<file path="src/rtl/link_pkg.sv">
// Shared definitions for the link transaction scheduler: token/handshake PID
// codes, the scheduler FSM state encoding and a small PID classifier.
package link_pkg;

    localparam logic [3:0] PID_IN    = 4'b1001;
    localparam logic [3:0] PID_SETUP = 4'b1101;
    localparam logic [3:0] PID_DATA0 = 4'b0011;
    localparam logic [3:0] PID_DATA1 = 4'b1011;
    localparam logic [3:0] PID_ACK   = 4'b0010;
    localparam logic [3:0] PID_NAK   = 4'b1010;
    localparam logic [3:0] PID_STALL = 4'b1110;

    typedef enum logic [1:0] {
        ST_IDLE    = 2'd0,
        ST_TURN    = 2'd1,
        ST_SEND    = 2'd2,
        ST_WAIT_HS = 2'd3
    } link_state_e;

    // True for the two data PIDs; only data packets expect a handshake back.
    function automatic logic is_data_pid(input logic [3:0] pid);
        return (pid == PID_DATA0) || (pid == PID_DATA1);
    endfunction

endpackage

</file>
<file path="src/rtl/link_txn_cnt.sv">
// Shared cycle counter: synchronous clear, count enable, saturation at
// all-ones and a combinational compare against a caller-supplied limit.
module link_txn_cnt #(
    parameter int unsigned CNT_W = 16
) (
    input  logic             i_clk,
    input  logic             i_rst_n,
    input  logic             i_clr,
    input  logic             i_en,
    input  logic [CNT_W-1:0] i_limit,
    output logic             o_hit
);

    logic [CNT_W-1:0] r_count;

    // Count up while enabled, hold at all-ones, clear has priority.
    always_ff @(posedge i_clk or negedge i_rst_n) begin
        if (!i_rst_n) begin
            r_count <= '0;
        end else if (i_clr) begin
            r_count <= '0;
        end else if (i_en && (r_count != '1)) begin
            r_count <= r_count + CNT_W'(1);
        end
    end

    assign o_hit = (r_count == i_limit);

endmodule

</file>
<file path="src/rtl/link_txn_sched.sv">
// IN-transaction scheduler: on an IN token it waits a turnaround delay, sends
// DATA0/DATA1 (per-endpoint toggle) or NAK, then for data waits for the host
// handshake with a timeout. Optional macro LINK_TXN_SCHED_STALL_EN adds a
// per-endpoint stall input that makes the endpoint answer with STALL.
//
// Strobe protocol: tok_en, tx_lp_eop_en and rx_pid_en are single-cycle
// strobes with no back-pressure; a strobe arriving in a state that does not
// consume it is dropped. Output pulses (tx_data_on, ep_done, time_out) last
// exactly one cycle.
module link_txn_sched
    import link_pkg::*;
#(
    parameter int unsigned EP_NUM  = 4,
    parameter int unsigned TIMER_W = 16
) (
    input  logic                      i_link_txn_sched_clk,
    input  logic                      i_link_txn_sched_rst_n,
    input  logic                      i_link_txn_sched_tok_en,
    input  logic [3:0]                i_link_txn_sched_tok_pid,
    input  logic [$clog2(EP_NUM)-1:0] i_link_txn_sched_tok_ep,
    input  logic [EP_NUM-1:0]         i_link_txn_sched_ep_rdy,
`ifdef LINK_TXN_SCHED_STALL_EN
    input  logic [EP_NUM-1:0]         i_link_txn_sched_ep_stall,
`endif
    input  logic                      i_link_txn_sched_tx_lp_eop_en,
    input  logic [3:0]                i_link_txn_sched_rx_pid,
    input  logic                      i_link_txn_sched_rx_pid_en,
    input  logic [5:0]                i_link_txn_sched_delay_threshold,
    input  logic [TIMER_W-1:0]        i_link_txn_sched_time_threshold,
    output logic                      o_link_txn_sched_tx_data_on,
    output logic [3:0]                o_link_txn_sched_tx_pid,
    output logic [$clog2(EP_NUM)-1:0] o_link_txn_sched_ep_sel,
    output logic [EP_NUM-1:0]         o_link_txn_sched_ep_done,
    output logic                      o_link_txn_sched_time_out,
    output logic                      o_link_txn_sched_d_oe,
    output logic                      o_link_txn_sched_busy
);

    localparam int unsigned EP_W  = $clog2(EP_NUM);
    // One counter serves both the 6-bit turnaround and the handshake timer.
    localparam int unsigned CNT_W = (TIMER_W > 6) ? TIMER_W : 6;

    link_state_e       r_state;
    link_state_e       w_state_nxt;

    logic [EP_NUM-1:0] r_toggle;
    logic [EP_NUM-1:0] w_toggle_nxt;
    logic [3:0]        r_tx_pid;
    logic [3:0]        w_tx_pid_nxt;
    logic [EP_W-1:0]   r_ep_sel;
    logic [EP_W-1:0]   w_ep_sel_nxt;
    logic              r_tx_data_on;
    logic              w_tx_data_on_nxt;
    logic [EP_NUM-1:0] r_ep_done;
    logic [EP_NUM-1:0] w_ep_done_nxt;
    logic              r_time_out;
    logic              w_time_out_nxt;
    logic              r_d_oe;
    logic              w_d_oe_nxt;
    logic              r_busy;
    logic              w_busy_nxt;

    logic              w_tok_ep_ok;
    logic              w_tok_in;
    logic              w_tok_setup;
    logic              w_tok_stall;
    logic [3:0]        w_entry_pid;

    logic              w_cnt_clr;
    logic              w_cnt_en;
    logic [CNT_W-1:0]  w_cnt_limit;
    logic              w_cnt_hit;

    assign w_tok_ep_ok = (32'(i_link_txn_sched_tok_ep) < EP_NUM);
    assign w_tok_in    = i_link_txn_sched_tok_en && w_tok_ep_ok &&
                         (i_link_txn_sched_tok_pid == PID_IN);
    assign w_tok_setup = i_link_txn_sched_tok_en && w_tok_ep_ok &&
                         (i_link_txn_sched_tok_pid == PID_SETUP);

`ifdef LINK_TXN_SCHED_STALL_EN
    assign w_tok_stall = i_link_txn_sched_ep_stall[i_link_txn_sched_tok_ep];
`else
    assign w_tok_stall = 1'b0;
`endif

    // Response PID chosen at token time: STALL beats data, data beats NAK.
    always_comb begin
        w_entry_pid = PID_NAK;
        if (w_tok_stall) begin
            w_entry_pid = PID_STALL;
        end else if (i_link_txn_sched_ep_rdy[i_link_txn_sched_tok_ep]) begin
            w_entry_pid = r_toggle[i_link_txn_sched_tok_ep] ? PID_DATA1 : PID_DATA0;
        end
    end

    // The counter restarts on every state change so TURN and WAIT_HS both
    // begin at zero; the limit follows whichever phase is counting.
    assign w_cnt_clr   = (w_state_nxt != r_state);
    assign w_cnt_en    = (r_state == ST_TURN) || (r_state == ST_WAIT_HS);
    assign w_cnt_limit = (r_state == ST_TURN) ? CNT_W'(i_link_txn_sched_delay_threshold)
                                              : CNT_W'(i_link_txn_sched_time_threshold);

    link_txn_cnt #(
        .CNT_W (CNT_W)
    ) u_cnt (
        .i_clk   (i_link_txn_sched_clk),
        .i_rst_n (i_link_txn_sched_rst_n),
        .i_clr   (w_cnt_clr),
        .i_en    (w_cnt_en),
        .i_limit (w_cnt_limit),
        .o_hit   (w_cnt_hit)
    );

    // State register.
    always_ff @(posedge i_link_txn_sched_clk or negedge i_link_txn_sched_rst_n) begin
        if (!i_link_txn_sched_rst_n) begin
            r_state <= ST_IDLE;
        end else begin
            r_state <= w_state_nxt;
        end
    end

    // Next-state decode.
    always_comb begin
        w_state_nxt = r_state;
        case (r_state)
            ST_IDLE: begin
                if (w_tok_in) w_state_nxt = ST_TURN;
            end
            ST_TURN: begin
                if (w_cnt_hit) w_state_nxt = ST_SEND;
            end
            ST_SEND: begin
                if (i_link_txn_sched_tx_lp_eop_en) begin
                    w_state_nxt = is_data_pid(r_tx_pid) ? ST_WAIT_HS : ST_IDLE;
                end
            end
            ST_WAIT_HS: begin
                // A handshake in the timeout cycle still counts as received.
                if (i_link_txn_sched_rx_pid_en || w_cnt_hit) w_state_nxt = ST_IDLE;
            end
            default: w_state_nxt = ST_IDLE;
        endcase
    end

    // Output and data-toggle decode; every result lands in a register.
    always_comb begin
        w_toggle_nxt     = r_toggle;
        w_tx_pid_nxt     = r_tx_pid;
        w_ep_sel_nxt     = r_ep_sel;
        w_tx_data_on_nxt = 1'b0;
        w_ep_done_nxt    = '0;
        w_time_out_nxt   = 1'b0;
        w_d_oe_nxt       = (w_state_nxt == ST_TURN) || (w_state_nxt == ST_SEND);
        w_busy_nxt       = (w_state_nxt != ST_IDLE);
        case (r_state)
            ST_IDLE: begin
                if (w_tok_in) begin
                    w_ep_sel_nxt = i_link_txn_sched_tok_ep;
                    w_tx_pid_nxt = w_entry_pid;
                end else if (w_tok_setup) begin
                    w_toggle_nxt[i_link_txn_sched_tok_ep] = 1'b1;
                end
            end
            ST_TURN: begin
                w_tx_data_on_nxt = w_cnt_hit;
            end
            ST_WAIT_HS: begin
                if (i_link_txn_sched_rx_pid_en) begin
                    if (i_link_txn_sched_rx_pid == PID_ACK) begin
                        w_toggle_nxt[r_ep_sel]  = ~r_toggle[r_ep_sel];
                        w_ep_done_nxt[r_ep_sel] = 1'b1;
                    end
                end else if (w_cnt_hit) begin
                    w_time_out_nxt = 1'b1;
                end
            end
            default: ;
        endcase
    end

    // Output and toggle registers; reset drops any transfer in flight silently.
    always_ff @(posedge i_link_txn_sched_clk or negedge i_link_txn_sched_rst_n) begin
        if (!i_link_txn_sched_rst_n) begin
            r_toggle     <= '0;
            r_tx_pid     <= '0;
            r_ep_sel     <= '0;
            r_tx_data_on <= 1'b0;
            r_ep_done    <= '0;
            r_time_out   <= 1'b0;
            r_d_oe       <= 1'b0;
            r_busy       <= 1'b0;
        end else begin
            r_toggle     <= w_toggle_nxt;
            r_tx_pid     <= w_tx_pid_nxt;
            r_ep_sel     <= w_ep_sel_nxt;
            r_tx_data_on <= w_tx_data_on_nxt;
            r_ep_done    <= w_ep_done_nxt;
            r_time_out   <= w_time_out_nxt;
            r_d_oe       <= w_d_oe_nxt;
            r_busy       <= w_busy_nxt;
        end
    end

    assign o_link_txn_sched_tx_data_on = r_tx_data_on;
    assign o_link_txn_sched_tx_pid     = r_tx_pid;
    assign o_link_txn_sched_ep_sel     = r_ep_sel;
    assign o_link_txn_sched_ep_done    = r_ep_done;
    assign o_link_txn_sched_time_out   = r_time_out;
    assign o_link_txn_sched_d_oe       = r_d_oe;
    assign o_link_txn_sched_busy       = r_busy;

endmodule

</file>
<file path="config.mk">
export PLATFORM = ihp-sg13g2
export DESIGN_NAME = link_txn_sched
export DESIGN_NICKNAME = d
export VERILOG_FILES = /design/src/rtl/link_pkg.sv /design/src/rtl/link_txn_cnt.sv /design/src/rtl/link_txn_sched.sv
export SDC_FILE = /design/constraint.sdc
export NUM_CORES = 1
export LEC_CHECK = 0
export BUFFER_PORTS_ARGS = -buffer_cell sg13g2_buf_2
export CAP_MARGIN = 15
export CORE_UTILIZATION = 45
export CTS_CLUSTER_DIAMETER = 120
export DETAILED_ROUTE_END_ITERATION = 16
export PLACE_DENSITY = 0.68
export SETUP_SLACK_MARGIN = 0.05
export SKIP_CTS_REPAIR_TIMING = 1
export SYNTH_ARGS = -nofsm -noshare
export SYNTH_HDL_FRONTEND = slang
export SYNTH_HIERARCHICAL = 1
export SYNTH_SLANG_ARGS = --single-unit
</file>
<file path="constraint.sdc">
create_clock -name i_link_txn_sched_clk -period 3.92 [get_ports i_link_txn_sched_clk]
set_clock_uncertainty 0.2 [all_clocks]
set_input_delay 0.588 -clock i_link_txn_sched_clk [delete_from_list [all_inputs] [get_ports i_link_txn_sched_clk]]
set_output_delay 0.588 -clock i_link_txn_sched_clk [all_outputs]
set_load 0.01 [all_outputs]
</file>
==> flow_summary.ini <==
[worst_setup_path]
crit_family = buffers and inverters
cp_common_cell = buf_1
cp_slowest_stage_delay_ns = 0.30
start_kind = register
critPathKind = register to register
crit_path_end_kind = register
cp_slowest_cell = nor4_1
critical_path_buf_inv_count = 5
required_ns = 3.82
crit_chain = inv_1 > nand2_1 > buf_1 > buf_1 > and2_1 > xnor2_1 > nand4_1 > nor4_1 > a21oi_1 > a22oi_1 > buf_1 > buf_1 > nor2_1 > mux2_1
arrival_ns = 2.48
cp_max_fo = 8

[cts]
cts.sinks = 35
cts_tree = built
cts_buffers = 9
cts-root-buf = buf_4
clkTransAtPathRegs_ns = 0.04
clock_latency_ns = 0.22
cts.path.max_buffers = 2
cts_htree_levels = 3

[logic_synthesis]
syn-num-nets = 277
syn_area_um2 = 3860
ys_ff_latch = 35
synth_seq_area_share = 0.444
synth_top_area_share = 0.444
yosysUniqueCellTypes = 30
syn-instance-count = 236
avgSynthCellArea_um2 = 16.4
ys_warn_count = 4
synth_area_leaders = dfrbpq_1 44%, xnor2_1 6.0%, mux2_1 5.6%
synth_top_cell_by_area = dfrbpq_1

[sta]
hold_viol = 0
rsz0062_at_grt = false
fanout_violations = 0
timing.setup.tns_ns = 0
worstMarginPinSlew_ns = 0.412
whs_ns = 0.123
drv_slew = 0
relSlewSlack = 0.836
layout_min_cycle_time_ns = 2.57
fin_crit_sh = 0.656
fmax_mhz = 389
finalSetupViolCount = 0

[routing]
via_count = 1904
dr.pass1.iters = 4
via_per_inst = 6.16
wirelength_um = 7610
remaining_drc_errors = 0
dr_wl_metal3_um = 3240
ant_nets = 0
wl_per_cell_um = 24.6
wl_metal4_um = 75
drt_iter0_markers = 115
metal2_length_um = 4290

[global_routing]
grt_first_pass_wirelength_um = 11800
gr-usage-metal2 = 0.173
grt-ovfl-total = 0
grt_pass1_vias = 1940
grt_usage = 0.0663
antenna_found_initial = 0
grt_max_degree = 9
top_usage_layer = Metal2
use_metal3 = 0.101
gr-usage-metal4 = 0

[cells_and_area]
final_core_util = 0.539
fillers = 484
synthToLayoutAreaGrowth_pct = 16.7
drive_gt1_frac = 0.217
layout.nets = 347
antenna_cells = 0

[run_status]
status = finished, final reports clean

[die]
fp.dieArea_um2 = 16300
taps = 0
io_pins = 55
die_h_um = 128
core-area_um2 = 8360
placementRows = 24
die_w_um = 128
initial_core_util = 0.462

[power_and_ir_drop]
power_uw = 987
p_per_area_nw_per_um2 = 219
vdd_ir_drop_max_v = 0.00255
power_leakage_nw = 260

[placement]
place.detailed.hpwl_um = 6140
gp_congestion = 0.519
io_buffers = 53

[job]
cap_violations = 0

[min_path]
min_path_type = register to register
## layer usage
metal   vias to the layer above  part of all wire
Metal5                        -            0.0016
Metal3                       27              0.43
Metal1                     1008                 -
Metal2                      866              0.56
Metal4                        3            0.0099
## cell type report
type                       instances  area, um^2  share of cell area
clock buffer                       9         131              0.0290
sequential                        35        1710               0.381
multi-input combinational        172        1930               0.428
clock inverter                     5        27.2             0.00604
inverter                          16        87.1              0.0193
timing repair buffer              71         611               0.136
tie                                1        7.26             0.00161
## synthesized netlist by cell type
cell / n
a21oi_1: 18
a221oi_1: 5
a22oi_1: 2
and2_1: 17
and3_1: 3
and4_1: 4
and4_2: 2
buf_1: 7
buf_2: 3
buf_8: 2
dfrbpq_1: 35
inv_1: 16
mux2_1: 12
mux4_1: 2
nand2_1: 8
nand2_2: 1
nand2b_1: 5
nand3_1: 6
nand3b_1: 3
nand4_1: 9
nor2_1: 11
nor2b_1: 7
nor3_1: 13
nor4_1: 4
nor4_2: 2
o21ai_1: 18
or2_1: 2
or3_1: 2
tielo: 1
xnor2_1: 16
## cells by family after synthesis
| logic type | after synthesis | share of synthesized area |
|---|---|---|
| mux | 14 | 0.0761 |
| xor+xnor | 16 | 0.0602 |
| flops | 35 | 0.444 |
| buf+inv | 28 | 0.0550 |
| compound gates | 43 | 0.109 |
| simple gates | 99 | 0.254 |
| other cells | 1 | 0.00188 |
## per-stage QoR
| step | instance area (um^2) | setup slack (ns) | instances |
|---|---|---|---|
| finish | 4510 | 1.35 | 309 |
| global route | 4510 | 1.03 | 309 |
| CTS | 4510 | 1.29 | 309 |
| detailed placement | 4350 | 1.31 | 295 |
| global placement | 4350 | 1.43 | 295 |
| floorplan | 3860 | 1.78 | 236 |
## tightest hold or removal path: cells and delay by family, from the launching register on
family          cells  cell delay [ns]
simple gates        1             0.06
flops               1             0.18
compound gates      1             0.04
## cells in the final DEF, fill, tap and decap left out, drive strengths merged, types with 3 or more instances in the layout
| cell type | count |
|---|---|
| a21oi | 18 |
| a221oi | 5 |
| and2 | 17 |
| and3 | 3 |
| and4 | 6 |
| buf | 80 |
| dfrbpq | 35 |
| inv | 21 |
| mux2 | 12 |
| nand2 | 9 |
| nand2b | 5 |
| nand3 | 6 |
| nand3b | 3 |
| nand4 | 9 |
| nor2 | 11 |
| nor2b | 7 |
| nor3 | 13 |
| nor4 | 6 |
| o21ai | 18 |
| xnor2 | 16 |
## final timing paths
kind	startpoint	to	slack, ns	cells past startpoint
setup reg to reg	r_state[1]	u_cnt/r_count[9]	1.35	14
max in group asynchronous	i_link_txn_sched_rst_n	o_link_txn_sched_ep_done[0]	2.71	3
hold / removal	o_link_txn_sched_tx_pid[3]	o_link_txn_sched_tx_pid[3]	0.12	2
setup / recovery	r_state[1]	u_cnt/r_count[9]	1.35	14
min in group asynchronous	i_link_txn_sched_rst_n	u_cnt/r_count[12]	0.41	1
hold reg to reg	o_link_txn_sched_tx_pid[3]	o_link_txn_sched_tx_pid[3]	0.12	2
## power breakdown
| part | internal, mW | switching, mW |
|---|---|---|
| Combinational | 0.118 | 0.121 |
| Clock | 0.0878 | 0.0832 |
| Sequential | 0.543 | 0.0335 |
| Total | 0.749 | 0.238 |
## registers in the layout, indices dropped and copies added, names as in the netlist
register and count:
u_cnt/r_count 16, o_link_txn_sched_ep_done 4, r_toggle 4, o_link_txn_sched_tx_pid 3, o_link_txn_sched_ep_sel 2, r_state 2, o_link_txn_sched_busy 1, o_link_txn_sched_d_oe 1
o_link_txn_sched_time_out 1, o_link_txn_sched_tx_data_on 1
Note: power is estimated with default switching activity, not from simulation.
